## config.mk

```make
export PLATFORM = ihp-sg13g2
export DESIGN_NAME = carrier_accumulator
export DESIGN_NICKNAME = d
export VERILOG_FILES = /design/src/rtl/carrier_accumulator_pkg.sv /design/src/rtl/carrier_accumulator_sm_to_twos.sv /design/src/rtl/carrier_accumulator.sv
export SDC_FILE = /design/constraint.sdc
export NUM_CORES = 1
export LEC_CHECK = 0
export BUFFER_PORTS_ARGS = -buffer_cell sg13g2_buf_2
export CAP_MARGIN = 20
export CORE_UTILIZATION = 55
export DETAILED_ROUTE_END_ITERATION = 10
export PLACE_DENSITY = 0.78
export RECOVER_POWER = 100
export SETUP_SLACK_MARGIN = 0.3
export SLEW_MARGIN = 20
export SYNTH_ARGS = -nofsm -noshare
export SYNTH_HDL_FRONTEND = slang
export SYNTH_SLANG_ARGS = --single-unit
```

## constraint.sdc

```tcl
create_clock -name clk -period 1.7 [get_ports clk]
set_input_delay 0.085 -clock clk [delete_from_list [all_inputs] [get_ports clk]]
set_output_delay 0.085 -clock clk [all_outputs]
set_load 0.01 [all_outputs]
```

## src/rtl/carrier_accumulator_pkg.sv

```systemverilog
// Shared tracking definitions: sign-magnitude product widths used by the
// carrier wipe-off multiplier and the integrate-and-dump FSM encoding.
package carrier_accumulator_pkg;

  localparam int SM_SAMPLE_WIDTH = 5;
  localparam int SM_MAG_WIDTH    = 4;

  typedef enum logic {
    SYNC  = 1'b0,
    ACCUM = 1'b1
  } acc_state_t;

endpackage

```

## src/rtl/carrier_accumulator_sm_to_twos.sv

```systemverilog
// Combinational sign-magnitude to two's-complement converter, sign-extended
// to OUT_WIDTH bits; negative zero maps to 0.
module sm_to_twos
  import carrier_accumulator_pkg::*;
#(
  parameter int OUT_WIDTH = 20
) (
  input  logic        [SM_SAMPLE_WIDTH-1:0] sm,
  output logic signed [OUT_WIDTH-1:0]       value
);

  logic signed [OUT_WIDTH-1:0] mag_ext;

  always_comb begin
    mag_ext = {{(OUT_WIDTH-SM_MAG_WIDTH){1'b0}}, sm[SM_MAG_WIDTH-1:0]};
    value   = sm[SM_SAMPLE_WIDTH-1] ? -mag_ext : mag_ext;
  end

endmodule

```

## src/rtl/carrier_accumulator.sv

```systemverilog
// Integrate-and-dump stage: saturating running sum of converted products,
// dumped into a held result register with a valid/ack handshake.
module carrier_accumulator
  import carrier_accumulator_pkg::*;
#(
  parameter int ACC_WIDTH = 20
) (
  input  logic                        clk,
  input  logic                        reset_n,
  input  logic                        sample_valid,
  input  logic [SM_SAMPLE_WIDTH-1:0]  sample,
  input  logic                        dump,
  output logic signed [ACC_WIDTH-1:0] result,
  output logic                        result_valid,
  input  logic                        result_ack,
  output logic                        overrun,
  output logic                        saturated
);

  // Symmetric limits, so the most-negative code is never produced.
  localparam logic signed [ACC_WIDTH:0] SUM_MAX = {2'b00, {(ACC_WIDTH-1){1'b1}}};
  localparam logic signed [ACC_WIDTH:0] SUM_MIN = -SUM_MAX;

  acc_state_t                  state_reg;
  logic signed [ACC_WIDTH-1:0] acc_reg;
  logic                        sat_pending_reg;

  logic signed [ACC_WIDTH-1:0] conv_value;
  logic signed [ACC_WIDTH-1:0] addend;
  logic signed [ACC_WIDTH:0]   sum_wide;
  logic signed [ACC_WIDTH-1:0] sum_next;
  logic                        clip_next;
  logic                        ack_taken;

  sm_to_twos #(
    .OUT_WIDTH(ACC_WIDTH)
  ) u_sm_to_twos (
    .sm   (sample),
    .value(conv_value)
  );

  always_comb begin
    addend    = sample_valid ? conv_value : '0;
    sum_wide  = {acc_reg[ACC_WIDTH-1], acc_reg} + {addend[ACC_WIDTH-1], addend};
    sum_next  = sum_wide[ACC_WIDTH-1:0];
    clip_next = 1'b0;
    if (sum_wide > SUM_MAX) begin
      sum_next  = SUM_MAX[ACC_WIDTH-1:0];
      clip_next = 1'b1;
    end else if (sum_wide < SUM_MIN) begin
      sum_next  = SUM_MIN[ACC_WIDTH-1:0];
      clip_next = 1'b1;
    end
    ack_taken = result_valid & result_ack;
  end

  always_ff @(posedge clk or negedge reset_n) begin
    if (!reset_n) begin
      state_reg       <= SYNC;
      acc_reg         <= '0;
      sat_pending_reg <= 1'b0;
      result          <= '0;
      result_valid    <= 1'b0;
      overrun         <= 1'b0;
      saturated       <= 1'b0;
    end else begin
      if (ack_taken) begin
        result_valid <= 1'b0;
        overrun      <= 1'b0;
      end
      case (state_reg)
        SYNC: begin
          // The first period is partial, so nothing is integrated until a dump aligns us.
          acc_reg         <= '0;
          sat_pending_reg <= 1'b0;
          if (dump) state_reg <= ACCUM;
        end
        ACCUM: begin
          if (dump) begin
            // The boundary sample closes the period being dumped.
            result          <= sum_next;
            result_valid    <= 1'b1;
            saturated       <= sat_pending_reg | clip_next;
            acc_reg         <= '0;
            sat_pending_reg <= 1'b0;
            if (result_valid && !result_ack) overrun <= 1'b1;
          end else begin
            acc_reg         <= sum_next;
            sat_pending_reg <= sat_pending_reg | clip_next;
          end
        end
        default: state_reg <= SYNC;
      endcase
    end
  end

endmodule

```

======== Word level (Yosys, flattened, before mapping) ========
Cells that the tools add are included.
operators by class
  add/sub/neg operators ................... 2
  bitwise operators ....................... 3
  order comparisons ....................... 2
  mux-type cells .......................... 19
  reductions and logical operators ........ 3
operator list
  kind                  number
  $mux 20               5
  $pmux 20 s2           1
  $add 20x20->21        1
  $gt 21x20->1 const B  1
  $lt 21x20->1 const B  1
  $neg 4->20            1
  $mux 1                12
  $pmux 1 s2            1
  $reduce_and 2->1      1
  $and 1x1->1           1
  $logic_and 1x1->1     1
  $logic_not 1->1       1
  $not 1->1             1
  $or 1x1->1            1
storage, ports and cells
  output and inout bits ................... 23
  register bits ........................... 45

======== Logic depth before layout (Yosys ltp) ========
Gate-level depths: netlist of the first run.
  depth after elaboration ................. 10
  mapped depth ............................ 16
  gate-level depth less buffers ........... 10

======== Modules after synthesis ========
Synthesis of the first run repeated with hierarchy kept, for this count alone.
unflattened totals
  cells, all modules ...................... 522
  area total of the unflattened synthesis .. 6903.3 sq um
modules (own cells, without submodules)
  module               cells an instance  area an instance (sq um)  instances
  carrier_accumulator  496                6683.7                    1
  sm_to_twos           26                 219.5                     1

======== Worst setup path after synthesis of the first run ========
OpenSTA, ideal clock, no wires.
  kind .................................... reg-to-reg
  start point ............................. register acc_reg[4]
  end point ............................... register acc_reg[0]
  cell stages (with the launch flop) ...... 13
  path buffers ............................ 2
  arrival ................................. 1.633 ns
  setup slack ............................. -0.059 ns
  path through ............................ dfrbpq_1 -> buf_8 -> and2_1 -> buf_4 -> nand3_1 -> a221oi_1 -> inv_4 -> a22oi_1 -> mux2_1 -> nor4_1 -> and4_1 -> a221oi_1 -> a21oi_1
between the ends
  word-level cells in the longest chain between the ends .. 6
  elaborated cells between the ends (all ways) .. 7
  those cells by class .................... add/sub: 1; order compare: 2; mux: 4
RTL lines
  element                   RTL line                   source
  start: declaration        carrier_accumulator.sv:25  logic signed [ACC_WIDTH-1:0] acc_reg;
  start signal: assignment  carrier_accumulator.sv:88  acc_reg <= sum_next;
  $add 20x20->21 *          carrier_accumulator.sv:44  sum_wide = {acc_reg[ACC_WIDTH-1], acc_reg} + {addend[ACC_WIDTH-1], addend};
  $lt 21x20->1              carrier_accumulator.sv:50  end else if (sum_wide < SUM_MIN) begin
  $mux 20                   carrier_accumulator.sv:50
  $mux 20 *                 carrier_accumulator.sv:47  if (sum_wide > SUM_MAX) begin
  $mux 20 *                 carrier_accumulator.sv:79  if (dump) begin
  $pmux 20 s2 *             carrier_accumulator.sv:71  case (state_reg)
Every way passes the cells marked *; elsewhere a longest branch is shown, timed or not.
A chain may end at the register's enable or synchronous reset.

======== Worst setup path after layout of the first run ========
  start point ............................. register acc_reg[1]
  end point ............................... register saturated
between the ends
  word-level cells in the longest chain between the ends .. 5
  elaborated cells between the ends (all ways) .. 6
  those cells by class .................... add/sub: 1; order compare: 2; mux: 2; bitwise: 1
RTL lines
  element                 RTL line                   source
  $add 20x20->21 *        carrier_accumulator.sv:44
  $lt 21x20->1            carrier_accumulator.sv:50
  $mux 1                  carrier_accumulator.sv:50
  $mux 1 *                carrier_accumulator.sv:47
  $or 1x1->1 *            carrier_accumulator.sv:83  saturated <= sat_pending_reg | clip_next;
  end signal: assignment  carrier_accumulator.sv:83
  end: declaration        carrier_accumulator.sv:17  output logic saturated
Marked as above.

==> impl_metrics.tcl, run 1 <==
set metrics [dict create \
    finalSetupViolCount 41 \
    h-tree-depth 3 \
    overflow 0 \
    grt_pass1_wl_mm 22.4 \
    cp.required_ns 1.81 \
    syn_inst 441 \
    syn_nets 451 \
    cts.sinks 45 \
    finalPower_mw 3.44 \
    finalHoldViolCount 0 \
    cp_max_fo 7 \
    routed_via_density 6.33 \
    areaGrowthSynthToFinish_pct 22.5 \
    grt_max_degree 9 \
    n_antenna_cell 0 \
    via_count 3886 \
    port_buffers 32 \
    fmax_mhz 500 \
    fin_skew_ns 0.00943 \
    worst_slack_ns -0.300 \
    layout.nets 623 \
    grt_usage 0.0963 \
    hold_class "in -> reg" \
    first_pass_iters 4 \
    gp_congestion 0.553 \
    status "finished, violations left" \
    whs_ns 0.0540 \
    critPathKind "reg -> reg" \
    stdcell_area_um2 7690 \
    drive_gt1_frac 0.181 \
    first_iter_violations 291 \
    grt_pass1_vias 3662 \
    ir_worst_vdd_mv 6.62 \
    start_util 0.580 \
    clkLatencyLatePin_ns 0.23 \
    violations "negative setup slack" \
    slew_headroom 0.899 \
    maxCapViolations 0 \
    cts_made_buffers 9 \
    cellPowerDensity_nw_per_um2 448 \
    tightest_slew_ns 0.254 \
    die_w_um 142 \
    synth_area_um2 6270 \
    synth.distinct_cells 39 \
    drc 0 \
    cts_root_buffer "buf_4" \
    rows 27 \
    fanout_violations 0 \
    rsz0062_at_grt "true" \
    p_leak_nw 236 \
    placed_area_um2 7180 \
    routed_wl_mm 14.6 \
    clk_pin_slew_worst_paths_ns 0.05 \
    yosys_warnings 1 \
    core-area_um2 10800 \
    start_kind "register" \
    antenna_found_initial 0 \
    dp_slack_ns -0.259 \
    synth_seq_area_share 0.351 \
    arrival_ns 2.11 \
    ys_ff_latch 45 \
    die-area_um2 20100 \
    ant_nets 0 \
    synth.avg_cell_area_um2 14.2 \
    cts_tree "done" \
    endpoint_kind "register" \
    synth_ff_type "dfrbpq_1" \
    dieHeight_um 142 \
    wl_per_cell_um 23.8 \
    fin_crit_sh 1.18 \
    finalCriticalPeriod_ns 2.00 \
    slew_viol_final 0 \
    io_pins 33 \
    n_tap_cell 0 \
    hpwlAfterDp_mm 10.7 \
    clk_path_buf_depth 2 \
]
## synthesized netlist by cell type, types with 8 or more instances
cell type,count,area share
a21oi_1,13,0.019
a221oi_1,9,0.021
a22oi_1,8,0.014
and2_1,23,0.033
buf_1,15,0.017
buf_2,8,0.012
buf_8,12,0.045
dfrbpq_1,45,0.35
inv_1,14,0.012
nand2_1,42,0.049
nand2b_1,12,0.017
nand3_1,11,0.016
nand4_1,24,0.042
nor2_1,57,0.066
nor2b_1,10,0.014
o21ai_1,45,0.065
xnor2_1,16,0.037
## where the power goes
group          total [mW]  switching (mW)  internal [mW]
combinational        1.20           0.673          0.524
sequential           1.82          0.0981           1.72
clock               0.426           0.226          0.200
total                3.44           0.997           2.45
## final cells by class
class	instances	area (um^2)
Fill cell	553	3140
Sequential cell	45	2210
Clock inverter	3	16.3
Timing Repair Buffer	205	1730
Clock buffer	9	131
Multi-Input combinational cell	337	3520
Inverter	15	87.1
## kinds of logic (layout without fill, tap and decap cells)
logic type	Yosys count	after routing	synth area share
and+or+nand+nor	228	228	0.333
AOI/OAI and AO/OA	84	84	0.137
buffers and inverters	59	232	0.119
DFF	45	45	0.351
xor gates and xnor gates	22	22	0.0509
muxes	3	3	0.00868
## timing repair
item	4_1_cts	5_1_grt
cloned	0	0
gates resized for setup	25	16
setup buffers	9	13
setup endpoints to repair	42	42
hold buffers	1	0
hold endpoints to repair	2	0
pin swaps	26	14
## critical path, stage by stage (launching register included)
cell and delay, ns:
dfrbpq_2 0.23, o21ai_1 0.08, a221oi_1 0.19, and4_2 0.24
nand4_1 0.14, buf_1 0.11, a21oi_2 0.10, buf_2 0.11
o21ai_1 0.14, o21ai_1 0.22, nor2_2 0.11, nor4_2 0.13
a21oi_2 0.09
## through the flow
stage / setup TNS [ns] / utilization / std cells
6_report: -8.23 / 0.710 / 614
5_1_grt: -13.32 / 0.710 / 614
2_1_floorplan: -0.0556 / - / 441
4_1_cts: -4.98 / 0.695 / 601
3_5_place_dp: -7.26 / 0.663 / 579
3_3_place_gp: -3.55 / 0.663 / 579
## cells in the final DEF, fill, tap and decap left out, types with 10 or more instances in the layout
cell type	synthesis	final
nand3_1	11	11
nand2_1	42	40
dfrbpq_1	45	44
nor2_1	57	31
and2_1	23	22
xnor2_1	16	16
nor2_2	1	27
nand2b_1	12	10
o21ai_1	45	45
inv_1	14	17
buf_1	15	158
nand4_1	24	24
nor2b_1	10	10
buf_2	8	32
buf_4	7	15
## metal layers
metal   vias up  track usage  wire (um)
Metal1     1899            -          -
Metal5        -            0         17
Metal4        2      0.00486       1170
Metal2     1777        0.255       7590
Metal3      208        0.139       5830
## path summary, 6_finish.rpt
check / from / endpoint / slack, ns / cells after the start
max: acc_reg[1] / saturated / -0.30 / 12
min: dump / state_reg / 0.05 / 2
max reg2reg: acc_reg[1] / saturated / -0.30 / 12
min reg2reg: result[5] / result[5] / 0.28 / 2
max in group asynchronous: reset_n / acc_reg[15] / 1.07 / 3
min in group asynchronous: reset_n / result[8] / 0.12 / 1
(Power assumes the default switching activity.)
==> run 2, diff against run 1 <==
HOLD_SLACK_MARGIN = 0.12   (was not set)
==> run 2 against run 1 <==
Net effect:
- the run still ends with negative setup slack unresolved
- non-clock buffer count increased by 2
- clock skew about the same
- clock-buffer cell count unchanged
- sequential cell count unchanged
- register-to-register slack about the same
- combinational power about the same
- worst hold slack improved by 0.23 ns
- first-iteration DRC count increased by 16%
- global-route usage about the same
- largest cell class unchanged
- via count increased by 0.18%
==> impl_metrics.tcl, run 2 (same netlist as run 1, synthesis figures left out) <==
set metrics [dict create \
    metal2Wirelength_mm 7.65 \
    core-area_um2 10800 \
    h-tree-depth 3 \
    endpoint_kind "register" \
    maxCapViolations 0 \
    r2r_end "saturated" \
    clk_path_buf_depth 2 \
    placed_cells 579 \
    rows 27 \
    worst-path-buf-inv 2 \
    drive_gt1_frac 0.179 \
    tightest_slew_ns 0.261 \
    finalHoldViolCount 0 \
    fin_skew_ns 0.00955 \
    cp_slowest_cell "and4_2" \
    hold_path_depth 2 \
    critPathKind "reg -> reg" \
    fmax_mhz 501 \
    grt_usage 0.0964 \
    drc 0 \
    dp_slack_ns -0.259 \
    critical_path.most_common_cell "o21ai_1" \
    first_iter_violations 339 \
    start_util 0.580 \
    wl_metal3_mm 5.83 \
    n_tap_cell 0 \
    arrival_ns 2.11 \
    ant_nets 0 \
    crit_family "compound AO/OA/AOI/OAI gates" \
    slowest_delay_ns 0.24 \
    final_cell_mix "buf_1, o21ai_1, dfrbpq_1" \
    cellPowerDensity_nw_per_um2 447 \
    cp.depth 12 \
    port_buffers 32 \
    mostFrequentLayoutCell "buf_1" \
    cts.sinks 45 \
    slew_viol_final 0 \
    wl_per_cell_um 23.7 \
    cts_tree "done" \
    cp_max_fo 7 \
    routed_via_density 6.32 \
    clk_pin_slew_worst_paths_ns 0.05 \
    grt_max_degree 9 \
    cts_made_buffers 9 \
    cp.required_ns 1.81 \
    cts_root_buffer "buf_4" \
    gp_congestion 0.553 \
    hold_class "reg -> reg" \
    die-area_um2 20100 \
    routed_wl_mm 14.6 \
    worst_slack_ns -0.296 \
    fin_crit_sh 1.17 \
    dieHeight_um 142 \
    slew_headroom 0.896 \
    grt_pass1_wl_mm 22.4 \
    cp_cell_sequence "o21ai_1 > a221oi_1 > and4_2 > nand4_1 > buf_1 > a21oi_2 > buf_2 > o21ai_1 > o21ai_1 > nor2_2 > nor4_2 > a21oi_2" \
    rr_worst_depth 12 \
    instances_no_fill 616 \
    grt_pass1_vias 3670 \
    first_pass_iters 4 \
    finalCriticalPeriod_ns 2.00 \
    via_count 3893 \
    io_pins 33 \
    wl_metal4_mm 1.13 \
    min_from "result[5]" \
    status "finished, violations left" \
    overflow 0 \
    cp-startpoint "acc_reg[1]" \
    p_leak_nw 235 \
    start_kind "register" \
    finalSetupViolCount 41 \
    die_w_um 142 \
    areaGrowthSynthToFinish_pct 23.0 \
    stdcell_area_um2 7720 \
    n_antenna_cell 0 \
    ir_worst_vdd_mv 6.60 \
    antenna_found_initial 0 \
    fanout_violations 0 \
    rsz0062_at_grt "true" \
    r2r_slack_ns -0.30 \
    violations "negative setup slack" \
    hpwlAfterDp_mm 10.7 \
    layout.nets 625 \
    clkLatencyLatePin_ns 0.23 \
    maxUsedRoutingLayer "Metal5" \
    r2r_start "acc_reg[1]" \
    cp-endpoint "saturated" \
    fill_cells 549 \
    placed_area_um2 7180 \
]
==> run 2: changes by cell type in the layout (fill, tap and decap cells not counted), sizes merged <==
cell,previous run,this run
dlygate4sd3,1,3
==> run 2: how the worst min path moves through the flow <==
stage	end	slack (ns)
3_5_place_dp	result_valid	0.23
3_3_place_gp	result_valid	0.23
5_1_grt	result[5]	0.31
2_1_floorplan	result_valid	0.16
6_report	result[5]	0.28
4_1_cts	result[5]	0.29
==> run 2: power by group <==
part,internal [mW],total (mW),switching (mW)
clock,0.200,0.427,0.227
sequential,1.72,1.82,0.0981
combinational,0.526,1.20,0.674
==> run 2: routing by layer <==
layer | global-route usage | vias to the layer above
Metal1 | - | 1902
Metal2 | 0.256 | 1776
Metal3 | 0.139 | 212
Metal4 | 0.00486 | 3
Metal5 | 0 | -
==> run 2: tightest hold or removal path, cell delays in order, from the launching register on <==
cell      delay [ns]
dfrbpq_1        0.18
nand2_1         0.04
o21ai_1         0.04
==> run 2: layout make-up <==
class | instances | area [um^2] | area share
sequential | 45 | 2210 | 0.286
timing repair buffer | 207 | 1760 | 0.228
clock buffer | 9 | 131 | 0.0169
multi-input combinational | 337 | 3520 | 0.456
inverter | 15 | 87.1 | 0.0113
clock inverter | 3 | 16.3 | 0.00212
==> run 2: what timing repair did <==
action                                 4_1_cts  5_1_grt
setup endpoints to repair                   42       42
endpoints found under the hold margin        6        0
pin swaps                                   26       14
gates cloned                                 0        0
setup buffers                                9       13
hold buffers                                 3        0
gates resized for setup                     25       16
==> run 2: per-stage QoR <==
step           hold slack, ns  setup TNS, ns   util  total power, mW
2_1_floorplan           0.159        -0.0556      -             2.54
3_3_place_gp            0.235          -3.55  0.663             2.88
5_1_grt                 0.309         -13.32  0.713             3.63
4_1_cts                 0.287          -4.98  0.698             3.39
6_report                0.285          -8.41  0.713             3.45
3_5_place_dp            0.233          -7.26  0.663             2.91
==> run 3, diff against run 2 <==
ABC_AREA = 1   (was not set)
CORE_UTILIZATION = 53   (was 55)
PLACE_DENSITY = 0.77   (was 0.78)
==> run 3 against run 2 <==
Net effect:
- the run still ends with negative setup slack unresolved
- worst setup slack got worse by 0.33 ns
- die area decreased by 12%
- clock power about the same
- final cell count decreased by 13%
- critical path depth increased by 13
- worst hold slack improved by 0.012 ns
- via count decreased by 26%
- sequential power decreased by 4%
- clock skew decreased by 0.0066 ns
- utilization increased by 2.3 points
- total power decreased by 9.3%
- critical path type unchanged
- largest cell class unchanged
==> impl_metrics.tcl, run 3 <==
set metrics [dict create \
    die_w_um 133 \
    finalSetupViolCount 42 \
    io_pins 33 \
    n_tap_cell 0 \
    cts_made_buffers 9 \
    arrival_ns 2.43 \
    ir_worst_vdd_mv 6.17 \
    overflow 0 \
    syn_nets 385 \
    critPathKind "reg -> reg" \
    rows 25 \
    first_pass_iters 4 \
    rsz0062_at_grt "true" \
    grt_max_degree 9 \
    synth.avg_cell_area_um2 13.7 \
    synth_seq_area_share 0.430 \
    ys_ff_latch 45 \
    placed_cells 509 \
    routed_via_density 5.37 \
    worst_slack_ns -0.629 \
    gp_congestion 0.498 \
    cts.sinks 45 \
    start_kind "register" \
    synth_ff_type "dfrbpq_1" \
    slew_viol_final 0 \
    wl_per_cell_um 19.8 \
    drc 0 \
    cts_tree "done" \
    clk_pin_slew_worst_paths_ns 0.04 \
    maxCapViolations 0 \
    endpoint_kind "register" \
    ys_top_cells_by_count "nand2_1, dfrbpq_1, inv_1, nand2_2, nor2_1" \
    hpwlAfterDp_mm 7.68 \
    mostFrequentLayoutCell "buf_1" \
    n_antenna_cell 0 \
    via_count 2873 \
    instances_no_fill 535 \
    antenna_found_initial 0 \
    final_cell_mix "buf_1, nand2_2, nand2_1" \
    dp_slack_ns -0.717 \
    port_buffers 32 \
    synth_area_um2 5130 \
    yosysTopAreaCellShare 0.430 \
    drive_gt1_frac 0.265 \
    yosys.area.top_type "dfrbpq_1" \
    p_leak_nw 205 \
    fin_crit_sh 1.37 \
    cp_max_fo 7 \
    syn_inst 375 \
    status "finished, violations left" \
    hold_class "reg -> reg" \
    netlist_top_cells_area "dfrbpq_1, nand2_1, nand2_2, xnor2_1, a21oi_1" \
    grt_pass1_wl_mm 16.5 \
    grt_usage 0.0808 \
    finalPower_mw 3.13 \
    finalHoldViolCount 0 \
    cts_root_buffer "buf_4" \
    clkLatencyLatePin_ns 0.22 \
    h-tree-depth 3 \
    slew_headroom 0.908 \
    dieHeight_um 133 \
    fin_skew_ns 0.00290 \
    first_iter_violations 148 \
    areaGrowthSynthToFinish_pct 32.7 \
    grt_pass1_vias 2828 \
    synth.most_common_cell "nand2_1" \
    routed_wl_mm 10.6 \
    cp.required_ns 1.80 \
    cellPowerDensity_nw_per_um2 460 \
    fmax_mhz 429 \
    tightest_slew_ns 0.232 \
    start_util 0.554 \
    yosys_warnings 1 \
    ant_nets 0 \
    violations "negative setup slack" \
    fin_setup_tns_ns -23.49 \
    clk_path_buf_depth 2 \
    die-area_um2 17800 \
    core-area_um2 9250 \
    whs_ns 0.297 \
    synth.distinct_cells 25 \
    layout.nets 544 \
    fanout_violations 0 \
    finalCriticalPeriod_ns 2.33 \
]
## run 3: changes by cell type in the layout (fill, tap and decap cells not counted), sizes merged, moves of 18 or more
cell and change:
buf -48, o21ai -26, inv +23, nor2 -28, and2 -18, nand2 +88
nand4 -20
## run 3: final cells by class
type                    count  area, um^2
clock buffers               9         131
clock inverters             3        16.3
flip-flops and latches     45        2200
multi-input cells         281        2830
repair buffers            159        1380
fillers                   409        2450
inverters                  38         243
## run 3: power by group
group / total, mW / switching [mW] / internal, mW
registers: 1.75 / 0.0721 / 1.67
clock network: 0.429 / 0.229 / 0.200
logic: 0.953 / 0.535 / 0.418
## run 3: through the flow
step	utilization	area (um^2)
global placement	0.673	6230
floorplan	-	5210
detailed placement	0.673	6230
CTS	0.716	6620
finish	0.735	6800
global route	0.735	6800
## run 3: routing by layer
layer	vias up	global-route usage	wire [um]
Metal1	1532	-	-
Metal3	65	0.116	4240
Metal4	0	0	516
Metal2	1276	0.220	5860
Metal5	-	0	0
## run 3: critical path, cell delays in order (launching register included)
cell and delay [ns]:
dfrbpq_1 0.18, inv_2 0.03, nor2_2 0.08, inv_2 0.04, o21ai_1 0.12, buf_1 0.10, buf_1 0.07, xnor2_1 0.11
nand4_1 0.14, nand2b_1 0.13, nor3_2 0.08, nand2_1 0.07, nor2_1 0.09, nand2_2 0.08, nor2_2 0.08, nand2_2 0.05
nor2_2 0.06, nand2_2 0.05, nor2_2 0.07, nand3_1 0.11, nand2_1 0.06, nand2_2 0.11, buf_8 0.12, nand2_2 0.04
buf_1 0.09, a21oi_2 0.06
## run 3: logic make-up after synthesis
logic type | share of synthesized area
AOI/OAI and AO/OA | 0.0789
buffers and inverters | 0.0712
DFF | 0.430
and+or+nand+nor | 0.343
xor gates and xnor gates | 0.0765
## run 3: path summary, 6_finish.rpt
check | start | endpoint | slack, ns | cells past startpoint
max | acc_reg[0] | acc_reg[3] | -0.63 | 25
min | saturated | saturated | 0.30 | 2
max reg2reg | acc_reg[0] | acc_reg[3] | -0.63 | 25
min reg2reg | saturated | saturated | 0.30 | 2
max in group asynchronous | reset_n | acc_reg[1] | 0.71 | 4
min in group asynchronous | reset_n | result[15] | 0.48 | 2
## run 3: timing repair
action / 4_1_cts / 5_1_grt
hold buffers: 3 / 0
endpoints found under the hold margin: 8 / 0
cloned: 0 / 0
pin swaps: 12 / 18
setup endpoints to repair: 42 / 42
resized for setup: 39 / 38
setup buffers: 3 / 8
